$ cat src/rtl/nrisc_data_mem_if.sv
// Request/response bus between the NRISC core (master) and its data memory (slave).
// Requests are level signals held until MEM_ready; MEM_ready/MEM_err are one-cycle strobes.
interface nrisc_data_mem_if #(
   parameter int TAM = 16
);
   logic [TAM-1:0] CORE_DATA_ADDR;
   logic [TAM-1:0] DATA_IN;
   logic           CORE_DATA_write;
   logic           CORE_DATA_load;
   logic [TAM-1:0] DATA_Out;
   logic           MEM_ready;
   logic           MEM_err;

   modport master (
      output CORE_DATA_ADDR,
      output DATA_IN,
      output CORE_DATA_write,
      output CORE_DATA_load,
      input  DATA_Out,
      input  MEM_ready,
      input  MEM_err
   );

   modport slave (
      input  CORE_DATA_ADDR,
      input  DATA_IN,
      input  CORE_DATA_write,
      input  CORE_DATA_load,
      output DATA_Out,
      output MEM_ready,
      output MEM_err
   );
endinterface

$ cat src/rtl/nrisc_data_mem.sv
// Word-addressed data RAM for the NRISC core behind an IDLE/BUSY/RESP wait-state FSM.
// Each access completes with a one-cycle MEM_ready strobe; range and op errors add MEM_err.
module nrisc_data_mem #(
   parameter int TAM        = 16,
   parameter int DEPTH_LOG2 = 8,
   parameter int WAIT       = 1
) (
   input logic               clk,
   input logic               rst,
   nrisc_data_mem_if.slave   bus
);

   localparam int         DEPTH  = 1 << DEPTH_LOG2;
   localparam logic [2:0] WAIT_C = 3'(WAIT);

   typedef enum logic [1:0] {
      ST_IDLE = 2'd0,
      ST_BUSY = 2'd1,
      ST_RESP = 2'd2
   } state_t;

   typedef enum logic [1:0] {
      OP_READ    = 2'd0,
      OP_WRITE   = 2'd1,
      OP_ILLEGAL = 2'd2
   } op_t;

   // Any set bit above the RAM index makes the address invalid; no wrap-around.
   function automatic logic addr_in_range(input logic [TAM-1:0] a);
      return (a >> DEPTH_LOG2) == {TAM{1'b0}};
   endfunction

   state_t          state_q, state_d;
   op_t             op_q, op_d;
   logic [2:0]      cnt_q, cnt_d;
   logic [TAM-1:0]  addr_q, addr_d;
   logic [TAM-1:0]  wdata_q, wdata_d;
   logic [TAM-1:0]  data_out_q, data_out_d;
   logic            mem_ready_q, mem_ready_d;
   logic            mem_err_q, mem_err_d;
   logic            ram_we_s;
   logic            in_range_s;
   logic [DEPTH_LOG2-1:0] ram_idx_s;
   logic [TAM-1:0]  ram_q [DEPTH];

   assign in_range_s = addr_in_range(addr_q);
   assign ram_idx_s  = addr_q[DEPTH_LOG2-1:0];

   // Next-state, latch and completion logic for the wait-state FSM.
   always_comb begin
      state_d     = state_q;
      op_d        = op_q;
      cnt_d       = cnt_q;
      addr_d      = addr_q;
      wdata_d     = wdata_q;
      data_out_d  = data_out_q;
      mem_ready_d = 1'b0;
      mem_err_d   = 1'b0;
      ram_we_s    = 1'b0;
      case (state_q)
         ST_IDLE: begin
            if (bus.CORE_DATA_write && bus.CORE_DATA_load) begin
               op_d    = OP_ILLEGAL;
               addr_d  = bus.CORE_DATA_ADDR;
               wdata_d = bus.DATA_IN;
               cnt_d   = WAIT_C;
               state_d = ST_BUSY;
            end else if (bus.CORE_DATA_write || bus.CORE_DATA_load) begin
               op_d    = bus.CORE_DATA_write ? OP_WRITE : OP_READ;
               addr_d  = bus.CORE_DATA_ADDR;
               wdata_d = bus.DATA_IN;
               cnt_d   = WAIT_C;
               state_d = ST_BUSY;
            end else begin
               state_d = ST_IDLE;
            end
         end
         ST_BUSY: begin
            if (cnt_q != 3'd0) begin
               cnt_d = cnt_q - 3'd1;
            end else begin
               // Access happens on the same edge that enters RESP, so strobes are registered here.
               state_d     = ST_RESP;
               mem_ready_d = 1'b1;
               case (op_q)
                  OP_WRITE: begin
                     if (in_range_s) begin
                        ram_we_s = 1'b1;
                     end else begin
                        mem_err_d = 1'b1;
                     end
                  end
                  OP_READ: begin
                     if (in_range_s) begin
                        data_out_d = ram_q[ram_idx_s];
                     end else begin
                        data_out_d = {TAM{1'b0}};
                        mem_err_d  = 1'b1;
                     end
                  end
                  OP_ILLEGAL: begin
                     mem_err_d = 1'b1;
                  end
                  default: begin
                     mem_err_d = 1'b1;
                  end
               endcase
            end
         end
         ST_RESP: begin
            state_d = ST_IDLE;
         end
         default: begin
            state_d = ST_IDLE;
         end
      endcase
   end

   // FSM state, latched request and registered outputs.
   always_ff @(posedge clk or negedge rst) begin
      if (!rst) begin
         state_q     <= ST_IDLE;
         op_q        <= OP_READ;
         cnt_q       <= 3'd0;
         addr_q      <= {TAM{1'b0}};
         wdata_q     <= {TAM{1'b0}};
         data_out_q  <= {TAM{1'b0}};
         mem_ready_q <= 1'b0;
         mem_err_q   <= 1'b0;
      end else begin
         state_q     <= state_d;
         op_q        <= op_d;
         cnt_q       <= cnt_d;
         addr_q      <= addr_d;
         wdata_q     <= wdata_d;
         data_out_q  <= data_out_d;
         mem_ready_q <= mem_ready_d;
         mem_err_q   <= mem_err_d;
      end
   end

   // RAM array has no reset; reset forces IDLE so an in-flight write never lands.
   always_ff @(posedge clk) begin
      if (ram_we_s) begin
         ram_q[ram_idx_s] <= wdata_q;
      end
   end

   assign bus.DATA_Out  = data_out_q;
   assign bus.MEM_ready = mem_ready_q;
   assign bus.MEM_err   = mem_err_q;

endmodule

$ cat src/flat_wrapper.sv
// flat-port wrapper written by rule: the top's interface ports become plain ports
module nrisc_data_mem_flat 
#(
   parameter int TAM        = 16,
   parameter int DEPTH_LOG2 = 8,
   parameter int WAIT       = 1
)
  (clk, rst, bus_CORE_DATA_ADDR, bus_DATA_IN, bus_CORE_DATA_write, bus_CORE_DATA_load, bus_DATA_Out, bus_MEM_ready, bus_MEM_err);
  nrisc_data_mem_if #(.TAM(TAM)) bus_i ();
  input logic clk;
  input logic rst;
  input wire logic [$bits(bus_i.CORE_DATA_ADDR)-1:0] bus_CORE_DATA_ADDR;
  input wire logic [$bits(bus_i.DATA_IN)-1:0] bus_DATA_IN;
  input wire logic [$bits(bus_i.CORE_DATA_write)-1:0] bus_CORE_DATA_write;
  input wire logic [$bits(bus_i.CORE_DATA_load)-1:0] bus_CORE_DATA_load;
  output wire logic [$bits(bus_i.DATA_Out)-1:0] bus_DATA_Out;
  output wire logic [$bits(bus_i.MEM_ready)-1:0] bus_MEM_ready;
  output wire logic [$bits(bus_i.MEM_err)-1:0] bus_MEM_err;
  assign bus_i.CORE_DATA_ADDR = bus_CORE_DATA_ADDR;
  assign bus_i.DATA_IN = bus_DATA_IN;
  assign bus_i.CORE_DATA_write = bus_CORE_DATA_write;
  assign bus_i.CORE_DATA_load = bus_CORE_DATA_load;
  assign bus_DATA_Out = bus_i.DATA_Out;
  assign bus_MEM_ready = bus_i.MEM_ready;
  assign bus_MEM_err = bus_i.MEM_err;
  nrisc_data_mem #(.TAM(TAM), .DEPTH_LOG2(DEPTH_LOG2), .WAIT(WAIT)) u_core (.clk(clk), .rst(rst), .bus(bus_i));
endmodule
$ cat config.mk
export PLATFORM = ihp-sg13g2
export DESIGN_NAME = nrisc_data_mem_flat
export DESIGN_NICKNAME = d
export VERILOG_FILES = /design/src/rtl/nrisc_data_mem_if.sv /design/src/rtl/nrisc_data_mem.sv /design/src/flat_wrapper.sv
export SDC_FILE = /design/constraint.sdc
export NUM_CORES = 2
export LEC_CHECK = 0
export BUFFER_PORTS_ARGS = -buffer_cell sg13g2_buf_4
export CORE_ASPECT_RATIO = 0.75
export CORE_MARGIN = 20
export CORE_UTILIZATION = 39
export CTS_BUF_LIST = sg13g2_buf_8
export CTS_CLUSTER_DIAMETER = 80
export CTS_CLUSTER_SIZE = 7
export DETAILED_ROUTE_END_ITERATION = 12
export SKIP_LAST_GASP = 1
export SLEW_MARGIN = 20
export SYNTH_ARGS = -nofsm -noshare
export SYNTH_HDL_FRONTEND = slang
export SYNTH_SLANG_ARGS = --single-unit
export TNS_END_PERCENT = 10
$ cat constraint.sdc
create_clock -name clk -period 2.2 [get_ports clk]
set_input_delay 0.22 -clock clk [delete_from_list [all_inputs] [get_ports clk]]
set_output_delay 0.22 -clock clk [all_outputs]
set_load 0.1 [all_outputs]
# ---- Word level (Yosys, flattened, before mapping)
# Memory sizes are Yosys's and may differ from the RTL's.
# Cells that the tools add are included.
dict set report totals {
  register_bits 57
  latch_bits 0
  mem_bits_rw 4096
  romBits 0
  in_bits 36
  out_inout_bits 18
  word_cells 56
  memories 1
}
# name words word_bits rd rd_ports_with_merged_regs wr line
set memory_table {}
lappend memory_table {u_core.ram_q 256 16 1 0 1 nrisc_data_mem.sv:44} ;# logic [TAM-1:0] ram_q [DEPTH];
dict set report classes {
  n_addsub 1
  multipliers 0
  n_div 0
  order_cmp 0
  eq_ne 5
  shifts 0
  muxes 28
  n_bitwise 1
  n_reduce_logical 12
}
# operator count
set ops {}
lappend ops {{$mux W16} 5}
lappend ops {{$logic_not A16 Y1} 1}
lappend ops {{$mux W1} 14}
lappend ops {{$mux W3} 3}
lappend ops {{$mux W2} 4}
lappend ops {{$pmux W3 S2} 1}
lappend ops {{$reduce_and A3 Y1} 2}
lappend ops {{$eq A2 B1 Y1 const B} 2}
lappend ops {{$logic_not A2 Y1} 2}
lappend ops {{$pmux W2 S2} 1}
lappend ops {{$reduce_bool A2 Y1} 2}
lappend ops {{$ne A3 B1 Y1 const B} 1}
lappend ops {{$reduce_bool A3 Y1} 1}
lappend ops {{$sub A3 B1 Y3 const B} 1}
lappend ops {{$ne A2 B1 Y1 const B} 1}
lappend ops {{$ne A2 B2 Y1 const B} 1}
lappend ops {{$reduce_and A2 Y1} 1}
lappend ops {{$reduce_or A2 Y1} 1}
lappend ops {{$logic_and A1 B1 Y1} 1}
lappend ops {{$logic_or A1 B1 Y1} 1}
lappend ops {{$not A1 Y1} 1}

# ---- Depth between registers and ports, before layout
dict set report logic_depth {
  ltp_word 7
  depth_mapped 14
  mapped_depth_nobuf 7
}

# ---- Least setup slack after synthesis
# No wires, ideal clock.
dict set report synth_path {
  kind {flip-flop to flip-flop}
  from {register u_core.addr_q[1]}
  to {register u_core.data_out_q[6] (netlist: u_core.bus.DATA_Out[6])}
  setup_time_ns 0.131
  arrival_time_ns 1.507
  required_ns 2.069
  setup_slack_ns 0.562
  stages_incl_launch_ff 11
  n_path_buf 5
  synth_period_minus_slack_ns 1.638
  path_cell_list {dfrbpq_1 buf_2 buf_8 buf_8 buf_4 buf_4 mux4_1 mux4_1 mux2_1 a221oi_1 a22oi_1}
}
dict set report synth_between {
  elab_chain_len 2
}
# element line
set synth_rtl {}
lappend synth_rtl {{start, declared} nrisc_data_mem.sv:36} ;# logic [TAM-1:0] addr_q, addr_d;
lappend synth_rtl {{start signal, assigned} nrisc_data_mem.sv:125} ;# addr_q <= {TAM{1'b0}};
lappend synth_rtl {{start signal, assigned} nrisc_data_mem.sv:134} ;# addr_q <= addr_d;
lappend synth_rtl {{$mem_v2 Z256 W16} -}
lappend synth_rtl {{$mux W16} nrisc_data_mem.sv:94} ;# if (in_range_s) begin
lappend synth_rtl {{end signal, assigned} nrisc_data_mem.sv:127} ;# data_out_q <= {TAM{1'b0}};
lappend synth_rtl {{end signal, assigned} nrisc_data_mem.sv:136} ;# data_out_q <= data_out_d;
lappend synth_rtl {{end, declared} nrisc_data_mem.sv:38} ;# logic [TAM-1:0] data_out_q, data_out_d;
# Every way passes these cells.
# A chain may end at the register's enable or synchronous reset.

# ---- Worst setup path after layout
dict set report layout_path {
  from {register u_core.addr_q[1]}
  to {register u_core.data_out_q[11] (netlist: u_core.bus.DATA_Out[11])}
}
# Same word-level chain as after synthesis.

==> results by group <==
Status
  • Outcome: finished with violations
  • Failing checks: max-fanout violations, negative setup slack

Logic synthesis
  • Synth top area cells: dfrbpq_1, mux2_1, mux4_1
  • Post-Syn Instances: roughly 12000
  • Biggest area consumer among synthesized cells: dfrbpq_1
  • Post-synthesis register bit count: just over 4000
  • Synth Cell Area: about 360000 um2
  • Sequential-to-total area share from yosys stat: 0.5628
  • Ys Warns: 1
  • Syn Area/Cell: 29.58 um2
  • Synth cell types: 38
  • Ys flop type: dfrbpq_1
  • Most frequent cell after synthesis: mux2_1
  • Synth top area share: 0.5628
  • List of most frequent post-synthesis cells: mux2_1, dfrbpq_1, mux4_1, buf_1, buf_8

Power
  • Sw Ratio: 0.2386
  • Design Power: 0.2156 W
  • Switching Power: roughly 0.05 W
  • Power per standard cell area: approximately 500 nW/um2
  • Int Power: between 0.15 and 0.2 W
  • Combinational Power Share: 0.291
  • Sequential power share: 0.480
  • VDD IR max: 0.01966 V
  • Leak pwr: between 30000 and 40000 nW
  • Clock share of power: 0.229

Route
  • Total wire length: 849200 um
  • Detail Route Metal4 WL: approximately 22000 um
  • DRC: 0
  • Wl on Metal2: about 370000 um
  • Vias post-DR: 115117
  • First-pass DRT Iterations: 8
  • DRT iter0 DRCs: 5959
  • Remaining antenna violation count after routing: 0
  • Top sig layer: Metal5
  • Routed wire length per instance: around 45 um
  • Metal3 routed WL: ~450000 um
  • Vias per inst: 6.085

Global routing
  • Total GRT Usage: 0.1058
  • Remaining global-route overflow: 0
  • Largest net degree at the start of global routing: 17
  • Vias in the first global route: approximately 130k
  • First-pass GRT wire length: 1172000 um
  • Initial antenna violation count: 9

Floorplan
  • Initial Utilization: 0.3930
  • Core ar.: just over 900000 um2
  • Die width: around 1200 um
  • Num rows: about 220
  • Die H: 873.8 um
  • Boundary pin count: 54
  • Die Area: slightly above 1000000 um2
  • N_taps: 0

Setup path
  • Crit path kind: register to register
  • Worst setup EP type: register
  • Crit Path Max Fanout: 8
  • Critical Path RT: 2.75 ns
  • CP arrival: 2.91 ns
  • Setup crit start kind: register

Finish
  • Nets: between 15000 and 20000
  • Multi-input gate area: roughly 130000 um2
  • Layout cell share with drive strength beyond 1: 0.1637
  • Register Area: between 200000 and 250000 um2
  • Layout area overhead: 20.00%
  • Final Cell Area: around 430000 um2
  • # fillers: 49097

Timing
  • Max-fanout violation count: 5
  • Final setup fails: 15
  • RSZ-0062 raised after global routing: true
  • Worst-Margin Slew: approximately 0.9 ns
  • Rel. slew slack: 0.6337
  • Final Hold Viols: 0
  • Period utilization: 1.072
  • Setup ws final: -0.1584 ns
  • Fin crit period: roughly 2.4 ns
  • Setup TNS Final: -0.9728 ns
  • Max Slew Vio Count: 0
  • Fmax: between 400 and 500 MHz
  • Clock Skews: roughly 0.034 ns

CTS
  • CTS tree: built
  • Reg clk slew, reported paths: ~0.030 ns
  • Root buffer cell: buf_8
  • CTS Buf Count: between 700 and 800
  • Clk sinks: 4153
  • Clock Path Buffers: 5
  • Skew-Pair Late Insertion Delay: approximately 0.70 ns
  • H-tree levels: 7

Place
  • IO Port Bufs: between 50 and 60
  • Hpwl dp: around 670000 um
  • Placed inst area: just over 400000 um2
  • RePlAce Congestion: around 0.54

Min path
  • Type of the worst min-delay path: input port to register

Flow run
  • Maxcap violations: 0
-- cells in the final DEF (no fill, tap or decap), types with 59 or more instances in the layout --
cell	n
mux2_1	4264
a22oi_1	184
mux2_2	115
tiehi	4096
o21ai_1	117
dfrbpq_1	4146
nand2b_1	104
nor2_1	199
buf_16	203
buf_8	1668
nand3_1	59
buf_4	383
mux4_1	1081
dlygate4sd3_1	68
buf_2	564
nand2_1	98
nor2_2	110
buf_1	1168
-- layout make-up --
cell class / instances / share of cell area
Tie cell: 4096 / 0.06852
Timing Repair Buffer: 3216 / 0.1131
Antenna cell: 5 / 0.00006273
Sequential cell: 4153 / 0.4690
Clock inverter: 9 / 0.0001673
Clock buffer: 838 / 0.04556
Inverter: 16 / 0.0002091
Multi-Input combinational cell: 6585 / 0.3034
-- per-layer routing --
layer | global-route usage | vias up
Metal5 | 0.002877 | -
Metal4 | 0.005626 | 179
Metal3 | 0.2054 | 1781
Metal2 | 0.2083 | 54274
Metal1 | - | 58883
-- kinds of logic after synthesis --
logic type / share of synthesized area
simple gates: 0.01830
buf+inv: 0.07390
flops: 0.5628
mux: 0.3342
other cells: 0.00002008
compound gates: 0.01079
-- power groups by stage --
stage | Sequential [W] | Combinational [W] | Clock (W)
after CTS | 0.103 | 0.0618 | 0.0492
after global placement | 0.104 | 0.0601 | 0
final | 0.103 | 0.0628 | 0.0493
after global routing | 0.103 | 0.0656 | 0.0523
after floorplan | 0.104 | 0.0383 | 0
after detailed placement | 0.104 | 0.0602 | 0
-- worst max-delay path: stages, from the launching register on --
cell      delay, ns
dfrbpq_2       0.23
buf_16         0.12
buf_16         0.09
buf_1          0.08
buf_8          0.09
buf_16         0.08
mux4_1         0.23
mux2_1         0.15
buf_8          0.09
a22oi_1        0.19
buf_4          0.19
nand4_1        0.23
buf_4          0.16
nor4_2         0.19
o21ai_1        0.08
-- through the flow --
step | hold WS (ns) | setup WS, ns | cells | util
4_1_cts | 0.04269 | -0.1843 | 18855 | 0.4699
6_report | 0.2438 | -0.1584 | 18918 | 0.4716
3_3_place_gp | 0.2907 | -0.5940 | 17900 | 0.4449
5_1_grt | 0.06701 | -0.2380 | 18913 | 0.4716
2_1_floorplan | 0.2752 | 0.5621 | 16315 | -
3_5_place_dp | 0.2954 | -0.6992 | 17904 | 0.4450
-- state kept, by name, summed over array words and instances, names as in the netlist --
name and count:
u_core.addr_q 16, u_core.bus.MEM_ready 1, u_core.state_q 2, u_core.ram_q 4096
u_core.bus.MEM_err 1, u_core.bus.DATA_Out 16, u_core.cnt_q 3, u_core.wdata_q 16
u_core.op_q 2
-- final timing paths --
kind | cells after the start | slack [ns] | start | end
min | 3 | 0.24 | bus_CORE_DATA_ADDR[1] | u_core.addr_q[1]
min reg2reg | 2 | 0.31 | u_core.cnt_q[2] | u_core.cnt_q[2]
min in group asynchronous | 2 | 0.26 | rst | u_core.addr_q[0]
max reg2reg | 14 | -0.16 | u_core.addr_q[1] | u_core.bus.DATA_Out[11]
max in group asynchronous | 5 | 1.30 | rst | u_core.bus.DATA_Out[2]
max | 14 | -0.16 | u_core.addr_q[1] | u_core.bus.DATA_Out[11]
-- repair_timing --
action / 4_1_cts / 5_1_grt
resized for setup: 202 / 149
hold buffers: 68 / 0
endpoints found under the setup margin: 3230 / 1760
hold endpoints to repair: 66 / 0
gates cloned: 0 / 0
pin swaps: 48 / 53
setup buffers: 47 / 62
Note: power is estimated with default switching activity, not from simulation.
